==> src/rtl/ft_fifo_responder_if.sv <==
// FT245-style synchronous FIFO bus plus host-side valid/ready streams.
// The responder uses the slave view; whatever drives the bus uses the master view.
interface ft_fifo_responder_if;
    logic        ft_rd;
    logic        ft_wr;
    logic        ft_oe;
    logic [15:0] ft_data_i;
    logic [1:0]  ft_be_i;
    logic        ft_rxf;
    logic        ft_txe;
    logic [15:0] ft_data_o;
    logic [1:0]  ft_be_o;
    logic        ft_data_oe;
    logic [15:0] host_in_data;
    logic        host_in_valid;
    logic        host_in_ready;
    logic [17:0] host_out_data;
    logic        host_out_valid;
    logic        host_out_ready;
    logic        err_rd_empty;
    logic        err_wr_full;
    logic        err_conflict;

    modport slave (
        input  ft_rd, ft_wr, ft_oe, ft_data_i, ft_be_i,
        input  host_in_data, host_in_valid, host_out_ready,
        output ft_rxf, ft_txe, ft_data_o, ft_be_o, ft_data_oe,
        output host_in_ready, host_out_data, host_out_valid,
        output err_rd_empty, err_wr_full, err_conflict
    );

    modport master (
        output ft_rd, ft_wr, ft_oe, ft_data_i, ft_be_i,
        output host_in_data, host_in_valid, host_out_ready,
        input  ft_rxf, ft_txe, ft_data_o, ft_be_o, ft_data_oe,
        input  host_in_ready, host_out_data, host_out_valid,
        input  err_rd_empty, err_wr_full, err_conflict
    );
endinterface

==> src/rtl/ft_fifo_responder.sv <==
// Chip-side FT600-style 245 FIFO responder: RX FIFO feeds master reads,
// TX FIFO captures master writes; both are first-word-fall-through.
module ft_fifo_responder #(
    parameter int DEPTH = 16
) (
    input  logic clk,
    input  logic rst,
    ft_fifo_responder_if.slave bus
);
    localparam int AW = $clog2(DEPTH);
    localparam int CW = AW + 1;

    typedef enum logic [1:0] {IDLE, TURN, DRIVE} state_t;

    state_t          state_reg;
    logic            data_oe_reg;
    logic [15:0]     rx_mem [DEPTH];
    logic [17:0]     tx_mem [DEPTH];
    logic [AW-1:0]   rx_wr_ptr_reg, rx_rd_ptr_reg, tx_wr_ptr_reg, tx_rd_ptr_reg;
    logic [CW-1:0]   rx_count_reg, tx_count_reg;
    logic [15:0]     rx_head_reg;
    logic [17:0]     tx_head_reg;
    logic            err_rd_empty_reg, err_wr_full_reg, err_conflict_reg;

    logic            rx_empty, rx_full, tx_empty, tx_full;
    logic            rx_push, rx_pop, tx_push, tx_pop;
    logic            rx_bypass, tx_bypass;
    logic [AW-1:0]   rx_rd_ptr_next, tx_rd_ptr_next;

    assign rx_empty = (rx_count_reg == '0);
    assign rx_full  = (rx_count_reg == CW'(DEPTH));
    assign tx_empty = (tx_count_reg == '0);
    assign tx_full  = (tx_count_reg == CW'(DEPTH));

    assign rx_push = !rst && bus.host_in_valid && !rx_full;
    assign rx_pop  = !rst && !bus.ft_oe && !bus.ft_rd && !rx_empty && (state_reg == DRIVE);
    assign tx_push = !rst && !bus.ft_wr && bus.ft_oe && !tx_full;
    assign tx_pop  = !rst && bus.host_out_ready && !tx_empty;

    assign rx_rd_ptr_next = rx_rd_ptr_reg + AW'(rx_pop);
    assign tx_rd_ptr_next = tx_rd_ptr_reg + AW'(tx_pop);

    // A push into a FIFO that will be empty after this edge must reach the head
    // register directly, since the RAM write only lands on this same edge.
    assign rx_bypass = rx_push && (rx_count_reg == CW'(rx_pop));
    assign tx_bypass = tx_push && (tx_count_reg == CW'(tx_pop));

    always_ff @(posedge clk) begin
        if (rx_push) rx_mem[rx_wr_ptr_reg] <= bus.host_in_data;
        if (tx_push) tx_mem[tx_wr_ptr_reg] <= {bus.ft_be_i, bus.ft_data_i};
        rx_head_reg <= rx_bypass ? bus.host_in_data : rx_mem[rx_rd_ptr_next];
        tx_head_reg <= tx_bypass ? {bus.ft_be_i, bus.ft_data_i} : tx_mem[tx_rd_ptr_next];
    end

    always_ff @(posedge clk) begin
        if (rst) begin
            state_reg        <= IDLE;
            data_oe_reg      <= 1'b0;
            rx_wr_ptr_reg    <= '0;
            rx_rd_ptr_reg    <= '0;
            tx_wr_ptr_reg    <= '0;
            tx_rd_ptr_reg    <= '0;
            rx_count_reg     <= '0;
            tx_count_reg     <= '0;
            err_rd_empty_reg <= 1'b0;
            err_wr_full_reg  <= 1'b0;
            err_conflict_reg <= 1'b0;
        end else begin
            case (state_reg)
                IDLE: if (!bus.ft_oe) state_reg <= TURN;
                TURN: begin
                    if (!bus.ft_oe) begin
                        state_reg   <= DRIVE;
                        data_oe_reg <= 1'b1;
                    end else begin
                        state_reg   <= IDLE;
                    end
                end
                DRIVE: begin
                    if (bus.ft_oe) begin
                        state_reg   <= IDLE;
                        data_oe_reg <= 1'b0;
                    end
                end
                default: begin
                    state_reg   <= IDLE;
                    data_oe_reg <= 1'b0;
                end
            endcase

            if (rx_push) rx_wr_ptr_reg <= rx_wr_ptr_reg + 1'b1;
            if (tx_push) tx_wr_ptr_reg <= tx_wr_ptr_reg + 1'b1;
            rx_rd_ptr_reg <= rx_rd_ptr_next;
            tx_rd_ptr_reg <= tx_rd_ptr_next;
            rx_count_reg  <= rx_count_reg + CW'(rx_push) - CW'(rx_pop);
            tx_count_reg  <= tx_count_reg + CW'(tx_push) - CW'(tx_pop);

            if (!bus.ft_rd && !bus.ft_oe && rx_empty && (state_reg == DRIVE))
                err_rd_empty_reg <= 1'b1;
            if (!bus.ft_wr && bus.ft_oe && tx_full)
                err_wr_full_reg <= 1'b1;
            if (!bus.ft_wr && !bus.ft_oe)
                err_conflict_reg <= 1'b1;
        end
    end

    assign bus.ft_rxf         = rx_empty;
    assign bus.ft_txe         = tx_full;
    assign bus.ft_data_o      = rx_head_reg;
    assign bus.ft_be_o        = 2'b11;
    assign bus.ft_data_oe     = data_oe_reg;
    assign bus.host_in_ready  = !rx_full;
    assign bus.host_out_data  = tx_head_reg;
    assign bus.host_out_valid = !tx_empty;
    assign bus.err_rd_empty   = err_rd_empty_reg;
    assign bus.err_wr_full    = err_wr_full_reg;
    assign bus.err_conflict   = err_conflict_reg;
endmodule

==> src/flat_wrapper.sv <==
// flat-port wrapper written by rule: the top's interface ports become plain ports
module ft_fifo_responder_flat 
#(
    parameter int DEPTH = 16
)
  (clk, rst, bus_ft_rd, bus_ft_wr, bus_ft_oe, bus_ft_data_i, bus_ft_be_i, bus_host_in_data, bus_host_in_valid, bus_host_out_ready, bus_ft_rxf, bus_ft_txe, bus_ft_data_o, bus_ft_be_o, bus_ft_data_oe, bus_host_in_ready, bus_host_out_data, bus_host_out_valid, bus_err_rd_empty, bus_err_wr_full, bus_err_conflict);
  ft_fifo_responder_if bus_i ();
  input  logic clk;
  input  logic rst;
  input wire logic [$bits(bus_i.ft_rd)-1:0] bus_ft_rd;
  input wire logic [$bits(bus_i.ft_wr)-1:0] bus_ft_wr;
  input wire logic [$bits(bus_i.ft_oe)-1:0] bus_ft_oe;
  input wire logic [$bits(bus_i.ft_data_i)-1:0] bus_ft_data_i;
  input wire logic [$bits(bus_i.ft_be_i)-1:0] bus_ft_be_i;
  input wire logic [$bits(bus_i.host_in_data)-1:0] bus_host_in_data;
  input wire logic [$bits(bus_i.host_in_valid)-1:0] bus_host_in_valid;
  input wire logic [$bits(bus_i.host_out_ready)-1:0] bus_host_out_ready;
  output wire logic [$bits(bus_i.ft_rxf)-1:0] bus_ft_rxf;
  output wire logic [$bits(bus_i.ft_txe)-1:0] bus_ft_txe;
  output wire logic [$bits(bus_i.ft_data_o)-1:0] bus_ft_data_o;
  output wire logic [$bits(bus_i.ft_be_o)-1:0] bus_ft_be_o;
  output wire logic [$bits(bus_i.ft_data_oe)-1:0] bus_ft_data_oe;
  output wire logic [$bits(bus_i.host_in_ready)-1:0] bus_host_in_ready;
  output wire logic [$bits(bus_i.host_out_data)-1:0] bus_host_out_data;
  output wire logic [$bits(bus_i.host_out_valid)-1:0] bus_host_out_valid;
  output wire logic [$bits(bus_i.err_rd_empty)-1:0] bus_err_rd_empty;
  output wire logic [$bits(bus_i.err_wr_full)-1:0] bus_err_wr_full;
  output wire logic [$bits(bus_i.err_conflict)-1:0] bus_err_conflict;
  assign bus_i.ft_rd = bus_ft_rd;
  assign bus_i.ft_wr = bus_ft_wr;
  assign bus_i.ft_oe = bus_ft_oe;
  assign bus_i.ft_data_i = bus_ft_data_i;
  assign bus_i.ft_be_i = bus_ft_be_i;
  assign bus_i.host_in_data = bus_host_in_data;
  assign bus_i.host_in_valid = bus_host_in_valid;
  assign bus_i.host_out_ready = bus_host_out_ready;
  assign bus_ft_rxf = bus_i.ft_rxf;
  assign bus_ft_txe = bus_i.ft_txe;
  assign bus_ft_data_o = bus_i.ft_data_o;
  assign bus_ft_be_o = bus_i.ft_be_o;
  assign bus_ft_data_oe = bus_i.ft_data_oe;
  assign bus_host_in_ready = bus_i.host_in_ready;
  assign bus_host_out_data = bus_i.host_out_data;
  assign bus_host_out_valid = bus_i.host_out_valid;
  assign bus_err_rd_empty = bus_i.err_rd_empty;
  assign bus_err_wr_full = bus_i.err_wr_full;
  assign bus_err_conflict = bus_i.err_conflict;
  ft_fifo_responder #(.DEPTH(DEPTH)) u_core (.clk(clk), .rst(rst), .bus(bus_i));
endmodule
==> config.mk <==
export PLATFORM = asap7
export DESIGN_NAME = ft_fifo_responder_flat
export DESIGN_NICKNAME = d
export VERILOG_FILES = /design/src/rtl/ft_fifo_responder_if.sv /design/src/rtl/ft_fifo_responder.sv /design/src/flat_wrapper.sv
export SDC_FILE = /design/constraint.sdc
export NUM_CORES = 1
export LEC_CHECK = 0
export BUFFER_PORTS_ARGS = -buffer_cell BUFx2_ASAP7_75t_R
export CAP_MARGIN = 10
export CORE_AREA = 1.2 1.2 44.3 44.5
export CORNER = BC
export DETAILED_ROUTE_END_ITERATION = 8
export DIE_AREA = 0 0 45.5 45.7
export GPL_TIMING_DRIVEN = 0
export PLACE_DENSITY_LB_ADDON = 0.15
export SETUP_SLACK_MARGIN = 15.0
export SYNTH_ARGS = -nofsm -noshare
export SYNTH_HDL_FRONTEND = slang
export SYNTH_SLANG_ARGS = --single-unit
==> constraint.sdc <==
# times in ps, capacitances in fF
create_clock -name clk -period 870 [get_ports clk]
set_clock_uncertainty 15 [all_clocks]
set_input_delay 87 -clock clk [delete_from_list [all_inputs] [get_ports clk]]
set_output_delay 87 -clock clk [all_outputs]
set_load 5 [all_outputs]
==> asap7_excerpts/config.mk <==
# Some lines of asap7/config.mk
# The design's config.mk overrides what is set with ?=.
export DONT_USE_CELLS          = *x1p*_ASAP7* *xp*_ASAP7*
export DONT_USE_CELLS          += SDF* ICG*
export MIN_ROUTING_LAYER       ?= M2
export MIN_CLK_ROUTING_LAYER   ?= M4
export MAX_ROUTING_LAYER       ?= M7
==> asap7_excerpts/tech.lef <==
# Some lines of asap7/lef/asap7_tech_1x_201209.lef
LAYER M2
  TYPE ROUTING ;
  DIRECTION HORIZONTAL ;
  WIDTH 0.018 ;
  PITCH 0.045 0.036 ;
END M2
LAYER M3
  TYPE ROUTING ;
  DIRECTION VERTICAL ;
  PITCH 0.036 ;
  WIDTH 0.018 ;
END M3
LAYER M4
  TYPE ROUTING ;
  DIRECTION HORIZONTAL ;
  PITCH 0.048 ;
  WIDTH 0.024 ;
END M4
LAYER M5
  TYPE ROUTING ;
  DIRECTION VERTICAL ;
  PITCH 0.048 ;
  WIDTH 0.024 ;
END M5
LAYER M6
  TYPE ROUTING ;
  DIRECTION HORIZONTAL ;
  PITCH 0.064 ;
  WIDTH 0.032 ;
END M6
LAYER M7
  TYPE ROUTING ;
  DIRECTION VERTICAL ;
  PITCH 0.064 ;
  WIDTH 0.032 ;
  TYPE ROUTING ;
  DIRECTION VERTICAL ;
END M7
# Some lines of asap7/lef/asap7sc7p5t_28_R_1x_220121a.lef
SITE asap7sc7p5t
  CLASS CORE ;
  SIZE 0.054 BY 0.270 ;
END asap7sc7p5t
==> asap7_excerpts/setRC.tcl <==
# Some lines of asap7/setRC.tcl
# Resistance in kohm and capacitance in fF, per um of wire. Final timing uses extracted values instead.
set_layer_rc -layer M2 -resistance 4.62311E-02 -capacitance 1.84542E-01
set_layer_rc -layer M3 -resistance 3.63251E-02 -capacitance 1.53955E-01
set_layer_rc -layer M4 -resistance 2.03083E-02 -capacitance 1.89434E-01
set_layer_rc -layer M5 -resistance 1.93005E-02 -capacitance 1.71593E-01
set_layer_rc -layer M6 -resistance 1.18619E-02 -capacitance 1.76146E-01
set_layer_rc -layer M7 -resistance 1.25311E-02 -capacitance 1.47030E-01
set_wire_rc -signal -resistance 3.23151E-02 -capacitance 1.73323E-01
set_wire_rc -clock -resistance 5.13971E-02 -capacitance 1.44549E-01
==> asap7_excerpts/cells.lib <==
/* Excerpt of the cell library that the flow read, with its values unchanged. It holds, for a
   selection of cell families, the type with the most total area after synthesis of the first run.
   It also covers part of the worst setup path after synthesis of the first run. Delay tables are
   given for some arcs of that path. Further tables are examples, with their first few index points
   only. All files have the units and conditions of the first. Everything else is left out. */
/* asap7/lib/NLDM/asap7sc7p5t_INVBUF_RVT_FF_nldm_220122.lib.gz */
library (asap7sc7p5t_INVBUF_RVT_FF_nldm_211120) {
  delay_model : table_lookup;
  capacitive_load_unit (1,ff);
  leakage_power_unit : "1pW";
  time_unit : "1ps";
  voltage_unit : "1V";
  nom_temperature : 0;
  nom_voltage : 0.77;
  operating_conditions (PVT_0P77V_0C) {
    process : 1;
    temperature : 0;
    voltage : 0.77;
  }
  lu_table_template (delay_template_7x7_x1) {
    variable_1 : input_net_transition;
    variable_2 : total_output_net_capacitance;
  }
  cell (BUFx2_ASAP7_75t_R) {
    area : 0.0729;
    pin (Y) {
      direction : output;
      function : "A";
      timing () {
        related_pin : "A";
        timing_sense : positive_unate;
        timing_type : combinational;
        cell_rise (delay_template_7x7_x1) {
          index_1 ("5, 10, 20, 40, 80, 160, 320");
          index_2 ("1.44, 2.88, 5.76, 11.52, 23.04, 46.08, 92.16");
          values ( \
            "12.833, 15.1458, 19.2469, 27.0069, 42.2618, 72.6543, 133.354", \
            "14.375, 16.6819, 20.7855, 28.5441, 43.7948, 74.1835, 134.892", \
            "17.1077, 19.4002, 23.4934, 31.2509, 46.5124, 76.8973, 137.61", \
            "20.8177, 23.184, 27.2907, 35.1222, 50.3904, 80.7705, 141.482", \
            "25.6039, 28.1015, 32.3042, 40.0777, 55.4388, 85.8452, 146.558", \
            "31.6728, 34.398, 38.8072, 46.5747, 61.8341, 92.0182, 152.527", \
            "38.4882, 41.6179, 46.4592, 54.3858, 69.8277, 100.137, 160.306" \
          );
        }
      }
    }
    pin (A) {
      direction : input;
      capacitance : 0.577042;
      rise_capacitance : 0.577042;
      fall_capacitance : 0.576706;
    }
  }
}
/* asap7/lib/NLDM/asap7sc7p5t_OA_RVT_FF_nldm_211120.lib.gz */
library (asap7sc7p5t_OA_RVT_FF_nldm_211120) {
  power_lut_template (power_template_7x7_x1) {
    variable_1 : input_transition_time;
    variable_2 : total_output_net_capacitance;
  }
  cell (OA21x2_ASAP7_75t_R) {
    area : 0.10206;
    leakage_power () {
      value : 118.393;
    }
    pin (Y) {
      direction : output;
      function : "(A1 * B) + (A2 * B)";
      internal_power () {
        related_pin : "B";
        when : "(!A1 * A2)";
        rise_power (power_template_7x7_x1) {
          index_1 ("5, 10");
          index_2 ("1.44, 2.88, 5.76");
          values ( \
            "0.2211, 0.231332, 0.242734", \
            "0.215092, 0.224645, 0.236653" \
          );
        }
      }
    }
    pin (A1) {
      direction : input;
      capacitance : 0.618357;
      rise_capacitance : 0.61012;
      fall_capacitance : 0.618357;
    }
    pin (A2) {
      direction : input;
      capacitance : 0.64849;
      rise_capacitance : 0.64849;
      fall_capacitance : 0.648421;
    }
    pin (B) {
      direction : input;
      capacitance : 0.636321;
      rise_capacitance : 0.636321;
      fall_capacitance : 0.629252;
    }
  }
}
/* asap7/lib/NLDM/asap7sc7p5t_SIMPLE_RVT_FF_nldm_211120.lib.gz */
library (asap7sc7p5t_SIMPLE_RVT_FF_nldm_250407) {
  lu_table_template (delay_template_7x7) {
    variable_1 : input_net_transition;
    variable_2 : total_output_net_capacitance;
  }
  cell (NAND2x1_ASAP7_75t_R) {
    area : 0.08748;
    pin (Y) {
      direction : output;
      function : "(!A) + (!B)";
      timing () {
        related_pin : "B";
        timing_sense : negative_unate;
        timing_type : combinational;
        cell_fall (delay_template_7x7) {
          index_1 ("5, 10, 20, 40, 80, 160, 320");
          index_2 ("0.72, 1.44, 2.88, 5.76, 11.52, 23.04, 46.08");
          values ( \
            "5.07962, 6.60964, 9.56679, 15.401, 26.994, 50.1675, 96.4414", \
            "6.2146, 8.04685, 11.0664, 16.9149, 28.5445, 51.6913, 98.0291", \
            "7.52647, 9.95867, 13.8238, 19.9753, 31.6101, 54.7895, 101.113", \
            "9.01385, 12.2779, 17.3905, 25.3686, 37.7962, 60.9974, 107.375", \
            "10.4924, 14.7092, 21.5665, 32.2384, 48.427, 73.4517, 119.847", \
            "11.2839, 16.9624, 26.0131, 40.2937, 61.8858, 94.5008, 144.766", \
            "10.0819, 17.6799, 29.8127, 48.5209, 77.6413, 121.129, 186.739" \
          );
        }
      }
    }
    pin (A) {
      direction : input;
      capacitance : 1.07898;
      rise_capacitance : 1.07898;
      fall_capacitance : 1.04531;
    }
    pin (B) {
      direction : input;
      capacitance : 1.08055;
      rise_capacitance : 1.07894;
      fall_capacitance : 1.08055;
    }
  }
  cell (NOR2x1_ASAP7_75t_R) {
    area : 0.08748;
    cell_leakage_power : 45.8729;
    leakage_power () {
      value : 45.8729;
    }
    pin (Y) {
      direction : output;
      function : "(!A * !B)";
    }
    pin (A) {
      direction : input;
      capacitance : 1.08944;
      rise_capacitance : 1.05275;
      fall_capacitance : 1.08944;
    }
    pin (B) {
      direction : input;
      capacitance : 1.10419;
      rise_capacitance : 1.10419;
      fall_capacitance : 1.10223;
    }
  }
  cell (OR3x1_ASAP7_75t_R) {
    area : 0.08748;
    pin (Y) {
      direction : output;
      function : "(A) + (B) + (C)";
      timing () {
        related_pin : "C";
        timing_sense : positive_unate;
        timing_type : combinational;
        cell_fall (delay_template_7x7) {
          index_1 ("5, 10, 20, 40, 80, 160, 320");
          index_2 ("0.72, 1.44, 2.88, 5.76, 11.52, 23.04, 46.08");
          values ( \
            "19.7481, 22.3152, 26.5745, 33.9556, 47.627, 74.3527, 127.546", \
            "20.6325, 23.1986, 27.4568, 34.8433, 48.5186, 75.2448, 128.466", \
            "22.3352, 24.8895, 29.1497, 36.5426, 50.231, 76.9363, 130.167", \
            "24.8863, 27.5249, 31.9081, 39.4055, 53.1461, 79.8719, 133.097", \
            "28.8688, 31.6153, 36.1276, 43.787, 57.6517, 84.5071, 137.781", \
            "35.5537, 38.5003, 43.2339, 51.0964, 65.1403, 92.0723, 145.468", \
            "46.9844, 50.262, 55.4162, 63.687, 78.1133, 105.19, 158.615" \
          );
        }
      }
    }
    pin (A) {
      direction : input;
      capacitance : 0.653695;
      rise_capacitance : 0.653695;
      fall_capacitance : 0.652467;
    }
    pin (B) {
      direction : input;
      capacitance : 0.613187;
      rise_capacitance : 0.60146;
      fall_capacitance : 0.613187;
    }
    pin (C) {
      direction : input;
      capacitance : 0.646268;
      rise_capacitance : 0.633163;
      fall_capacitance : 0.646268;
    }
  }
}
/* asap7/lib/NLDM/asap7sc7p5t_SEQ_RVT_FF_nldm_220123.lib */
library (asap7sc7p5t_SEQ_RVT_FF_nldm_220123) {
  power_lut_template (passive_power_template_7x1) {
    variable_1 : input_transition_time;
  }
  cell (DFFHQNx1_ASAP7_75t_R) {
    area : 0.2916;
    leakage_power () {
      value : 150.698;
    }
    pin (QN) {
      direction : output;
      function : "IQN";
    }
    pin (CLK) {
      direction : input;
      capacitance : 0.52201;
      rise_capacitance : 0.517449;
      fall_capacitance : 0.52201;
      internal_power () {
        when : "(!D * !QN)";
        fall_power (passive_power_template_7x1) {
          index_1 ("5, 10, 20");
          values ( \
            "0.729938, 0.724046, 0.718802" \
          );
        }
      }
    }
    pin (D) {
      direction : input;
      capacitance : 0.62135;
      rise_capacitance : 0.62135;
      fall_capacitance : 0.619256;
    }
    ff (IQN,IQNN) {
      clocked_on : "CLK";
      next_state : "!D";
    }
  }
}
# Yosys cells after proc, flatten, opt, wreduce, memory -nomap -nowiden
# Memory sizes are Yosys's and may differ from the RTL's.
# Cells that the tools add are included.
dict set report word_totals {
  ff_bits 66
  inputBits 41
  output_inout_bits 44
  ram_bits 544
  n_memories 2
  wordCells 78
}
dict set report classes {
  reduce_logical 32
  mux 13
  bitwise_logic 1
  eq_ne 9
  addsub 8
}
# name depth word_bits read_ports rd_ports_with_merged_regs write_ports line
set memory_table {}
lappend memory_table {u_core.tx_mem 16 18 1 0 1 ft_fifo_responder.sv:18} ;# logic [17:0] tx_mem [DEPTH];
lappend memory_table {u_core.rx_mem 16 16 1 0 1 ft_fifo_responder.sv:17} ;# logic [15:0] rx_mem [DEPTH];
# cell n
set ops {}
lappend ops {{$logic_and A1 B1 Y1} 19}
lappend ops {{$mux W18} 1}
lappend ops {{$mux W16} 1}
lappend ops {{$add A5 B1 Y5} 2}
lappend ops {{$eq A5 B1 Y1} 2}
lappend ops {{$eq A5 B5 Y1 const B} 2}
lappend ops {{$logic_not A5 Y1} 2}
lappend ops {{$sub A5 B1 Y5} 2}
lappend ops {{$add A4 B1 Y4} 2}
lappend ops {{$add A4 B1 Y4 const B} 2}
lappend ops {{$logic_not A1 Y1} 8}
lappend ops {{$mux W1} 6}
lappend ops {{$mux W2} 3}
lappend ops {{$ne A2 B2 Y1 const B} 3}
lappend ops {{$pmux W2 S3} 1}
lappend ops {{$pmux W1 S3} 1}
lappend ops {{$reduce_and A3 Y1} 1}
lappend ops {{$eq A2 B1 Y1 const B} 1}
lappend ops {{$eq A2 B2 Y1 const B} 1}
lappend ops {{$logic_not A2 Y1} 1}
lappend ops {{$reduce_and A2 Y1} 1}
lappend ops {{$not A1 Y1} 1}

# Depth between registers and ports, before layout
# Gate-level depths: netlist of the first run.
dict set report logic_depth {
  word_depth 8
  ltp_mapped 15
  mapped_depth_nobuf 12
}

# Worst setup path after synthesis of the first run
# OpenSTA, ideal clock, no wires.
dict set report synth_path {
  path_kind {input-to-reg}
  startpoint {input port rst}
  endpoint {register u_core.rx_count_reg[3]}
  setup_ps 15.0
  path_stages 15
  path_slack_ps 460.2
  required_ps 840.0
  arrival_ps 379.7
  path_buffers 3
  path_cell_list {BUFx2 NOR2x1 AND3x1 AND2x2 BUFx2 BUFx2 NAND2x1 OA21x2 OR3x1 FAx1 INVx1 OA21x2 AO21x1 XOR2x2 AND2x2}
}
dict set report synth_between {
  elab_chain_cells 6
  word_cells_on_any_way 9
  cone_classes {add/sub (2); reduce/logical (7)}
}
# item line
set synth_rtl {}
lappend synth_rtl {{from (decl)} flat_wrapper.sv:9} ;# input logic rst;
lappend synth_rtl {{branches (longest 6 deep; another with $add A5 B1 Y5)} -}
lappend synth_rtl {{to (signal assigned)} ft_fifo_responder.sv:95} ;# rx_count_reg <= rx_count_reg + CW'(rx_push) - CW'(rx_pop);
lappend synth_rtl {{to (decl)} ft_fifo_responder.sv:20} ;# logic [CW-1:0] rx_count_reg, tx_count_reg;
# Several ways; the timed one is not identified.
# A chain may end at the register's enable or synchronous reset.

# Final worst setup path of the first run
dict set report layout_path {
  startpoint {register u_core.tx_count_reg[1]}
  endpoint {register u_core.tx_count_reg[4]}
}
dict set report layout_between {
  elab_chain_cells 5
  word_cells_on_any_way 8
  cone_classes {add/sub (2); eq/ne (1); reduce/logical (5)}
}
# item line
set layout_rtl {}
lappend layout_rtl {{from (decl)} ft_fifo_responder.sv:20}
lappend layout_rtl {{from (signal assigned)} ft_fifo_responder.sv:96} ;# tx_count_reg <= tx_count_reg + CW'(tx_push) - CW'(tx_pop);
lappend layout_rtl {{$eq A5 B5 Y1} ft_fifo_responder.sv:33} ;# assign tx_full = (tx_count_reg == CW'(DEPTH));
lappend layout_rtl {{$logic_not A1 Y1} ft_fifo_responder.sv:37} ;# assign tx_push = !rst && !bus.ft_wr && bus.ft_oe && !tx_full;
lappend layout_rtl {{$logic_and A1 B1 Y1} ft_fifo_responder.sv:37}
lappend layout_rtl {{$add A5 B1 Y5} ft_fifo_responder.sv:96}
lappend layout_rtl {{$sub A5 B1 Y5 (*)} ft_fifo_responder.sv:96}
# Mark *: on every way between the ends. The rest lies on a longest branch, timed or not.

# Cells and area after synthesis of the first run, for the excerpt's cell types
# cell n area_um2
set synth_cell_usage {}
lappend synth_cell_usage {DFFHQNx1 610 177.876}
lappend synth_cell_usage {OA21x2 376 38.375}
lappend synth_cell_usage {NOR2x1 388 33.942}
lappend synth_cell_usage {NAND2x1 281 24.582}
lappend synth_cell_usage {BUFx2 310 22.599}
lappend synth_cell_usage {OR3x1 101 8.835}
lappend synth_cell_usage {{other types (44)} 1637 155.816}
lappend synth_cell_usage {{all cells} 3703 462.026}

# Worst setup path after synthesis of the first run, arc by arc
# OpenSTA, ideal clock, no wires.
dict set report synth_path_start {
  path_kind {input-to-reg}
  port_arrival_ps 87.0
}
# cell arc edges input_transition_ps output_load_fF arc_delay_ps
set synth_arcs {}
lappend synth_arcs {BUFx2 {A -> Y} {fall -> fall} 0.0 7.32 19.7}
lappend synth_arcs {NOR2x1 {A -> Y} {fall -> rise} 21.0 2.34 14.8}
lappend synth_arcs {AND3x1 {B -> Y} {rise -> rise} 18.6 3.06 26.9}
lappend synth_arcs {AND2x2 {B -> Y} {rise -> rise} 22.5 1.73 19.6}
lappend synth_arcs {BUFx2 {A -> Y} {rise -> rise} 9.6 7.23 22.6}
lappend synth_arcs {BUFx2 {A -> Y} {rise -> rise} 24.3 6.65 25.5}
lappend synth_arcs {NAND2x1 {B -> Y} {rise -> fall} 22.9 1.31 9.8}
lappend synth_arcs {OA21x2 {B -> Y} {fall -> fall} 12.8 1.72 15.4}
lappend synth_arcs {OR3x1 {C -> Y} {fall -> fall} 9.1 2.24 25.4}
lappend synth_arcs {FAx1 {B -> CON} {fall -> rise} 16.1 1.70 23.4}
lappend synth_arcs {INVx1 {A -> Y} {rise -> fall} 36.6 2.36 16.0}
lappend synth_arcs {OA21x2 {A2 -> Y} {fall -> fall} 19.8 0.63 19.9}
lappend synth_arcs {AO21x1 {B -> Y} {fall -> fall} 6.7 1.08 16.4}
lappend synth_arcs {XOR2x2 {B -> Y} {fall -> rise} 9.4 0.58 23.6}
lappend synth_arcs {AND2x2 {B -> Y} {rise -> rise} 6.8 0.62 13.6}
dict set report synth_path_end {
  arrival_ps 379.7
  required_ps 840.0
  path_slack_ps 460.2
}

==> metrics.md, run 1 <==
| Metric | Value |
|---|---|
| Hpwl dp | `11840 um` |
| Syn avg cell area | `0.1248 um^2` |
| Vias | `35070` |
| Max VDD drop | `3499 uV` |
| Crit path launch type | `flip-flop` |
| Yosys warnings | `1` |
| Worst setup path class | `reg -> reg` |
| Most frequent cells after synthesis | `DFFHQNx1 (610), NOR2x1 (388), INVx1 (378), OA21x2 (376), AO21x1 (349)` |
| Critical path's slowest cell | `DFFHQNx1` |
| Register area share after synthesis | `38.50%` |
| CTS Buf Count | `38` |
| Layout cell share with drive strength beyond 1 | `29.78%` |
| Ys flop type | `DFFHQNx1` |
| CTS Sinks | `610` |
| Flops & latches, synth | `610` |
| Slew HR | `67.35%` |
| Drt drc | `0` |
| DIE AREA | `2079 um^2` |
| Post-cts hold buffer count | `0` |
| Drt first-iter violations | `628` |
| Pwr Total | `0.003591 W` |
| Final nets | `3867` |
| Root Buffer | `BUFx16f` |
| Ranking of synthesized cells by area | `DFFHQNx1 (38%), OA21x2 (8.3%), NOR2x1 (7.3%)` |
| Worst min path class | `in -> reg` |
| Fmax | `2453 MHz` |
| Initial core utilization | `25.01%` |
| Most common cell in the netlist | `DFFHQNx1` |
| # fillers | `8453` |
| CTS Buffer Depth | `3` |
| I/O Buffers | `80` |
| Outcome | `finished, final reports clean` |
| Detailed Route WL | `15830 um` |
| Final-report setup violation count | `0` |
| Buf+Inv Stages, Crit Path | `4` |
| Vias/cell | `8.251` |
| Post-CTS setup buffer count | `0` |
| Pwr/cell area | `7171 nW/um^2` |
| CTS tree | `done` |
| GP Congestion | `0.5834` |
| Final min period | `407.7 ps` |
| Post-synth ARST share | `0%` |
| Gr usage total | `8.759%` |
| Area Overhead vs Synth | `8.388%` |
| Cell Chain, Critical Path | `AND5x2, NOR3x1, BUFx3, BUFx3, BUFx2, XNOR2x2, AND2x2, FAx1, OR4x1, INVx1, AO21x1, XNOR2x2, AND2x2` |
| Cell Count Post-Placement | `4182` |
| RSZ-0062 raised after global routing | `false` |
| Post-route insts no fill | `4250` |
| Leakage power | `338.5 nW` |
| Largest net degree at the start of global routing | `22` |
| Post_cts resized | `0` |
| Gr ovfl total | `0` |
| Setup TNS | `0 ps` |
| Worst-Margin Slew | `104.5 ps` |
| Row count | `159` |
| Post-Syn Area | `462.0 um^2` |
| Critical Path RT | `918 ps` |
| Max FFs per register | `288` |
| DR pass1 iterations | `5` |
| Clock Latency Late Sink | `73 ps` |
| Share of the synthesized area in the top cell type | `38.50%` |
| Max Cap Viol | `0` |
| IO Pins | `85` |
| Largest reg by FF count | `u_core.tx_mem` |
| Fin. Hold Viols | `0` |
| Crit share post-route | `46.86%` |
| Detail Route Antenna Nets | `0` |
| CP Capture Type | `flip-flop` |
| Die Ht | `45.70 um` |
| First-pass GRT wire length | `21680 um` |
| Reg clk slew, reported paths | `16 ps` |
| Biggest area consumer among synthesized cells | `DFFHQNx1` |
| DR WL/cell | `3.724 um` |
| H-Tree Depth | `2` |
| CP arrival | `455 ps` |
| Slowest stage delay, CP | `60 ps` |
| Chip Width | `45.50 um` |
| Mapped Cells | `3703` |
| Core area | `1848 um^2` |
| Final slew viol count | `0` |
| CP delay by family, top | `simple AND/OR/NAND/NOR gates` |
| Number of global-route vias before repair | `30510` |
| CP Max Fanout | `10` |
| N_diodes | `0` |
| Unique masters post-synth | `50` |
==> final cells by class <==
cell class	instances	area (um^2)	share of cell area, %
plain buffers	353	27.10	5.412
clock buffers	60	20.62	4.117
clock inverters	8	0.6561	0.1310
inverters	379	16.62	3.319
multi-input cells	2360	240.4	48.00
flip-flops and latches	610	177.9	35.52
well taps	398	11.61	2.318
tie cells	2	0.08748	0.01747
repair buffers	80	5.832	1.165
==> routing by layer <==
metal  track usage (%)  vias up  wire, um
M1                   -    12950         -
M2               20.45    20640      6680
M3               19.38     1338      8210
M4               1.190      132       705
M5               1.025        0       232
M6                   0        0         0
M7                   0        -         0
==> per-stage QoR <==
stage	setup WS [ps]	util [%]	cell area, um^2	hold WS [ps]
floorplan	460.2	-	462.1	22.02
global placement	389.3	25.95	479.5	24.37
detailed placement	389.6	25.95	479.5	24.36
CTS	466.6	27.10	500.8	11.63
global route	455.0	27.10	500.8	17.55
finish	462.3	27.10	500.8	23.38
==> worst register-to-register path, stage delays in order, from the launching register on <==
cell and delay [ps]:
DFFHQNx1 60, AND5x2 49, NOR3x1 28, BUFx3 25
BUFx3 30, BUFx2 41, XNOR2x2 30, AND2x2 18
FAx1 22, OR4x1 30, INVx1 7, AO21x1 12
XNOR2x2 21, AND2x2 14
==> where the power goes <==
part           internal [W]  switching, W
logic              0.000502      0.000581
registers           0.00128     0.0000977
clock network      0.000705      0.000426
total               0.00249       0.00110
==> cell families (layout without fill, tap and decap cells) <==
family / count (synthesis) / after routing / share of synthesized area [%]
fa+ha+maj: 2 / 2 / 0.08836
buf+inv: 732 / 880 / 9.464
xor+xnor: 24 / 24 / 0.8363
simple gates: 1255 / 1255 / 25.81
flops: 610 / 610 / 38.50
other cells: 1 / 2 / 0.009467
compound gates: 1079 / 1079 / 25.30
==> worst paths after layout <==
kind | start | cells after the start | slack [ps] | end
max reg2reg | u_core.tx_count_reg[1] | 13 | 462 | u_core.tx_count_reg[4]
min reg2reg | u_core.rx_mem[10][13] | 1 | 25 | u_core.rx_mem[10][13]
min | bus_ft_data_i[6] | 2 | 23 | u_core.tx_mem[10][6]
max | u_core.tx_count_reg[1] | 13 | 462 | u_core.tx_count_reg[4]
==> cells in the final DEF (no fill, tap or decap), types with 9 or more instances in the layout <==
master and count:
BUFx24 38, BUFx4f 12, AOI21x1 9, OR2x2 15, XNOR2x2 18, NAND2x1 281, AND4x1 60, NOR3x1 70
OAI22x1 33, AO221x1 21, DFFHQNx1 610, AO31x2 14, INVx1 378, BUFx3 28, OA211x2 107, OA222x2 22
OAI21x1 30, AND3x1 80, OR3x1 101, OR4x1 181, AND2x2 61, NOR2x1 388, AO32x1 84, OA21x2 376
AO21x1 349, BUFx2 394
(Power assumes the default switching activity.)
==> run 2: changes to the inputs <==
==> constraint.sdc (replaced) <==
# times in ps, capacitances in fF
create_clock -name clk -period 430 [get_ports clk]
set_clock_uncertainty 15 [all_clocks]
set_input_delay 43 -clock clk [delete_from_list [all_inputs] [get_ports clk]]
set_output_delay 43 -clock clk [all_outputs]
set_load 5 [all_outputs]
==> metrics.md, run 2 (synthesis results as in run 1) <==
| Metric | Value |
|---|---|
| CTS Buffer Depth | `3` |
| CTS Sinks | `610` |
| Area Overhead vs Synth | `10.39%` |
| Worst R2R Start | `u_core.tx_count_reg[1]` |
| # fillers | `8573` |
| Layout cell share with drive strength beyond 1 | `32.02%` |
| Root Buffer | `BUFx16f` |
| Slew HR | `67.62%` |
| RSZ-0062 raised after global routing | `false` |
| Slowest stage delay, CP | `60 ps` |
| Row count | `159` |
| Number of global-route vias before repair | `31080` |
| Sw Pwr | `0.002249 W` |
| Highest-count cells in the layout ignoring fill and taps | `DFFHQNx1 (610), BUFx2 (521), NOR2x1 (388)` |
| GP Congestion | `0.5834` |
| Gr ovfl total | `0` |
| Pwr/cell area | `14310 nW/um^2` |
| Final min period | `404.1 ps` |
| Final core utilization | `27.61%` |
| Vias | `36030` |
| Max Cap Viol | `0` |
| Fin. Hold Viols | `0` |
| Logic gate share of total power | `30.5%` |
| M3 wire length | `8557 um` |
| Clock power share | `31.3%` |
| R2R Setup Slk | `26 ps` |
| Post_cts resized | `0` |
| Max FFs per register | `288` |
| Drt first-iter violations | `658` |
| Post-cts hold buffer count | `127` |
| Setup TNS | `0 ps` |
| Detailed Route WL | `16210 um` |
| DR WL/cell | `3.703 um` |
| Crit path launch type | `flip-flop` |
| RR Endpoint | `u_core.tx_count_reg[4]` |
| I/O Buffers | `80` |
| Final-report setup violation count | `0` |
| Switching Share | `30.81%` |
| Critical Path RT | `478 ps` |
| First-pass GRT wire length | `22140 um` |
| Chip Width | `45.50 um` |
| Worst setup path endpoint | `u_core.tx_count_reg[4]` |
| CP Capture Type | `flip-flop` |
| Clock Latency Late Sink | `73 ps` |
| DR pass1 iterations | `4` |
| Cell Chain, Critical Path | `AND5x2, NOR3x1, BUFx3, BUFx3, BUFx2, XNOR2x2, AND2x2, FAx1, OR4x1, INVx1, AO21x1, XNOR2x2, AND2x2` |
| Worst min path class | `in -> reg` |
| H-Tree Depth | `2` |
| Critical path's slowest cell | `DFFHQNx1` |
| Wire length on M2 | `6765 um` |
| DIE AREA | `2079 um^2` |
| Fmax | `2474 MHz` |
| CP arrival | `452 ps` |
| Core area | `1848 um^2` |
| Worst setup startpoint | `u_core.tx_count_reg[1]` |
| Reg clk slew, reported paths | `13 ps` |
| Final slew viol count | `0` |
| CP Depth | `13` |
| Die Ht | `45.70 um` |
| N_diodes | `0` |
| P_int | `0.005051 W` |
| CTS tree | `done` |
| Power share of the sequential group | `38.2%` |
| Outcome | `finished, final reports clean` |
| Crit share post-route | `93.98%` |
| Worst r2r path cells | `13` |
| Initial core utilization | `25.01%` |
| Worst setup path class | `reg -> reg` |
| Worst-Margin Slew | `103.6 ps` |
| Hold_ws | `10.86 ps` |
| CP Max Fanout | `10` |
| Gr usage total | `8.969%` |
| Vias/cell | `8.231` |
| Detail Route Antenna Nets | `0` |
| Design Area, Final | `510.0 um^2` |
| Largest net degree at the start of global routing | `22` |
| Post-DP Area | `479.5 um^2` |
| IO Pins | `85` |
| Leakage power | `345.1 nW` |
| Max VDD drop | `7085 uV` |
| Commonest non-fill, non-tap cell in the layout | `DFFHQNx1` |
| Post-CTS setup buffer count | `0` |
| CTS Buf Count | `38` |
| Largest reg by FF count | `u_core.tx_mem` |
| Hpwl dp | `11840 um` |
| Drt drc | `0` |
| Buf+Inv Stages, Crit Path | `4` |
| M4 WL post-DR | `667 um` |
| Final nets | `3994` |
| CP delay by family, top | `simple AND/OR/NAND/NOR gates` |
[run 2: cell types whose count changed in the layout (fill, tap and decap cells not counted), sizes merged]
cell  before  now
BUF      493  620
[run 2: how the worst min path moves through the flow]
stage / startpoint / endpoint / cells past startpoint
finish: bus_host_in_data[0] / u_core.rx_mem[4][0] / 4
global route: bus_host_in_data[6] / u_core.rx_mem[6][6] / 4
CTS: bus_host_in_data[6] / u_core.rx_mem[6][6] / 4
detailed placement: u_core.rx_mem[10][13] / u_core.rx_mem[10][13] / 1
global placement: u_core.rx_mem[10][13] / u_core.rx_mem[10][13] / 1
floorplan: u_core.rx_mem[10][13] / u_core.rx_mem[10][13] / 1
[run 2: final cells by class]
cell class              count  area [um^2]  share of cell area [%]
well taps                 398        11.61                   2.275
clock buffers              60        20.62                   4.042
flip-flops and latches    610        177.9                   34.88
multi-input cells        2360        240.4                   47.13
repair buffers            207        15.09                   2.959
clock inverters             8       0.6561                  0.1286
plain buffers             353        27.10                   5.314
inverters                 379        16.62                   3.259
tie cells                   2      0.08748                 0.01715
[run 2: routing by layer]
layer | up-vias | track usage [%] | share of wire, %
M1 | 13210 | - | -
M2 | 21260 | 20.62 | 42
M3 | 1422 | 20.22 | 53
M4 | 139 | 1.161 | 4.1
M5 | 2 | 0.9625 | 1.3
M6 | 0 | 0 | 0.019
M7 | - | 0 | 0
[run 2: worst reg2reg max path, delay by kind of cell, from the launching register on]
family          cells  stage delay (ps)
flops               1               60
xor+xnor            2               51
buf+inv             4              101
fa+ha+maj           1               22
simple gates        5              137
compound gates      1               12
[run 2: through the flow]
| step | power (W) | setup slack [ps] | cells |
|---|---|---|---|
| final | 0.007301 | 25.87 | 4377 |
| after global routing | 0.007485 | 15.12 | 4377 |
| after CTS | 0.007334 | 26.62 | 4377 |
| after detailed placement | 0.005052 | -6.403 | 4182 |
| after global placement | 0.005057 | -6.718 | 4182 |
| after floorplan | 0.004596 | 64.23 | 3704 |
[run 2: power groups by stage]
stage | Clock, W | Sequential, W | Combinational (W)
global placement | 0 | 0.00286 | 0.00220
CTS | 0.00231 | 0.00279 | 0.00223
finish | 0.00229 | 0.00279 | 0.00223
floorplan | 0 | 0.00284 | 0.00176
global route | 0.00237 | 0.00280 | 0.00231
detailed placement | 0 | 0.00286 | 0.00219
==> run 3: changes to the inputs <==
--- a/config.mk
+++ b/config.mk
@@ -7,11 +7,12 @@
 export LEC_CHECK = 0
 export BUFFER_PORTS_ARGS = -buffer_cell BUFx2_ASAP7_75t_R
 export CAP_MARGIN = 10
-export CORE_AREA = 1.2 1.2 44.3 44.5
+export CORE_AREA = 1.2 1.2 28.4 28.6
 export CORNER = BC
 export DETAILED_ROUTE_END_ITERATION = 8
-export DIE_AREA = 0 0 45.5 45.7
+export DIE_AREA = 0 0 29.6 29.8
 export GPL_TIMING_DRIVEN = 0
+export MAX_ROUTING_LAYER = M5
 export PLACE_DENSITY_LB_ADDON = 0.15
 export SETUP_SLACK_MARGIN = 15.0
 export SYNTH_ARGS = -nofsm -noshare
==> metrics.md, run 3 (synthesis results as in run 1) <==
| Metric | Value |
|---|---|
| M3 wire length | `7050 um` |
| Critical path's slowest cell | `DFFHQNx1` |
| Number of global-route vias before repair | `31920` |
| Area Overhead vs Synth | `8.022%` |
| Leakage power | `337.4 nW` |
| CTS Buffer Depth | `3` |
| CP delay by family, top | `simple AND/OR/NAND/NOR gates` |
| Logic gate share of total power | `33.3%` |
| Gr ovfl total | `0` |
| Vias | `36110` |
| Root Buffer | `BUFx8` |
| CTS Sinks | `610` |
| Sw Pwr | `0.002125 W` |
| Crit share post-route | `93.27%` |
| Final min period | `401.0 ps` |
| Worst setup path class | `reg -> reg` |
| Critical Path RT | `488 ps` |
| Switching Share | `32.31%` |
| Commonest non-fill, non-tap cell in the layout | `DFFHQNx1` |
| CP Capture Type | `flip-flop` |
| IO Pins | `85` |
| Power share of the sequential group | `42.3%` |
| Clock power share | `24.4%` |
| Final-report setup violation count | `0` |
| Design Area, Final | `499.1 um^2` |
| DR pass1 iterations | `5` |
| Drt first-iter violations | `922` |
| Detailed Route WL | `12960 um` |
| Fmax | `2493 MHz` |
| Crit path launch type | `flip-flop` |
| Row count | `100` |
| Core area | `731.9 um^2` |
| M4 WL post-DR | `1281 um` |
| Pwr Total | `0.006576 W` |
| Chip Width | `29.60 um` |
| I/O Buffers | `80` |
| Slowest stage delay, CP | `61 ps` |
| CTS tree | `done` |
| CP Max Fanout | `10` |
| Min-Delay Startpoint | `bus_host_in_data[10]` |
| Max Cap Viol | `0` |
| Worst min path class | `in -> reg` |
| Final slew viol count | `0` |
| DR WL/cell | `3.060 um` |
| RSZ-0062 raised after global routing | `false` |
| Outcome | `finished, final reports clean` |
| Hpwl dp | `9511 um` |
| Max FFs per register | `288` |
| Slew HR | `72.43%` |
| Cell Chain, Critical Path | `AND5x2, NOR3x1, BUFx3, BUFx3, BUFx2, XNOR2x2, AND2x2, FAx1, OR4x1, INVx1, AO21x1, XNOR2x2, AND2x2` |
| Worst R2R Start | `u_core.tx_count_reg[1]` |
| Highest-count cells in the layout ignoring fill and taps | `DFFHQNx1 (610), BUFx2 (541), NOR2x1 (388)` |
| Cell Count Post-Placement | `4035` |
| Fin. Hold Viols | `0` |
| Post-CTS setup buffer count | `0` |
| Largest reg by FF count | `u_core.tx_mem` |
| First-pass GRT wire length | `18710 um` |
| Post-cts hold buffer count | `144` |
| Reg clk slew, reported paths | `20 ps` |
| Pre-CTS setup slack | `-5.187 ps` |
| Vias/cell | `8.525` |
| Buf+Inv Stages, Crit Path | `4` |
| CP arrival | `459 ps` |
| Worst setup startpoint | `u_core.tx_count_reg[1]` |
| P_int | `0.004451 W` |
| H-Tree Depth | `1` |
| Post-DP Area | `475.2 um^2` |
| Gr usage total | `22.12%` |
| Setup ws final | `28.96 ps` |
| CTS Buf Count | `31` |
| GP Congestion | `0.7084` |
| Post-route insts no fill | `4236` |
| Max VDD drop | `9674 uV` |
| Die Ht | `29.80 um` |
| N_diodes | `0` |
| Pwr/cell area | `13180 nW/um^2` |
| Post_cts resized | `0` |
| Wire length on M2 | `4041 um` |
| Final nets | `4004` |
| Initial core utilization | `63.13%` |
| DIE AREA | `882.1 um^2` |
| Worst-Margin Slew | `88.24 ps` |
| Largest net degree at the start of global routing | `26` |
| Layout cell share with drive strength beyond 1 | `32.12%` |
| Drt drc | `0` |
| Detail Route Antenna Nets | `0` |
| Clock Latency Late Sink | `83 ps` |
-- run 3: cell type report --
| class | count | area (um^2) |
|---|---|---|
| buffer | 353 | 27.10 |
| inverter | 379 | 16.62 |
| clock buffer | 51 | 12.58 |
| timing repair buffer | 224 | 16.33 |
| tap | 251 | 7.319 |
| fill | 3986 | 232.8 |
| sequential | 610 | 177.9 |
| multi-input combinational | 2360 | 240.4 |
| tie | 2 | 0.08748 |
| clock inverter | 6 | 0.7873 |
-- run 3: worst reg2reg max path: cells and delay by family, from the launching register on --
family                     cells  stage delay, ps
and+or+nand+nor                5             137
buffers and inverters          4              96
DFF                            1              61
xor gates and xnor gates       2              52
adders and majority gates      1              22
AOI/OAI and AO/OA              1              12
-- run 3: final timing paths --
path                                               end  slack (ps)  cells past startpoint
worst max-delay path            u_core.tx_count_reg[4]          29                     13
worst min-delay path              u_core.rx_mem[0][10]         0.2                      4
worst max register to register  u_core.tx_count_reg[4]          29                     13
worst min register to register   u_core.rx_mem[10][13]          24                      1
-- run 3: power by group through the flow --
stage	registers, W	logic [W]	clock network, W
after global routing	0.00280	0.00225	0.00164
final	0.00278	0.00219	0.00160
after CTS	0.00279	0.00216	0.00159
after detailed placement	0.00286	0.00212	0
after floorplan	0.00284	0.00176	0
after global placement	0.00286	0.00211	0
-- run 3: layer usage --
metal / global-route usage (%) / part of all wire, % / vias up
M1: - / - / 13220
M2: 34.96 / 31 / 19760
M3: 39.60 / 54 / 2729
M4: 2.497 / 9.9 / 397
M5: 4.597 / 4.5 / 0
M6: - / 0 / 0
M7: - / 0 / -
-- run 3: stage by stage --
step           hold WS (ps)  TNS, ps  utilization, %
2_1_floorplan         22.02        0               -
5_1_grt               1.878        0           68.19
4_1_cts              0.1967        0           68.19
3_3_place_gp          22.99   -4.184           64.93
6_report             0.1956        0           68.19
3_5_place_dp          24.01   -5.187           64.93
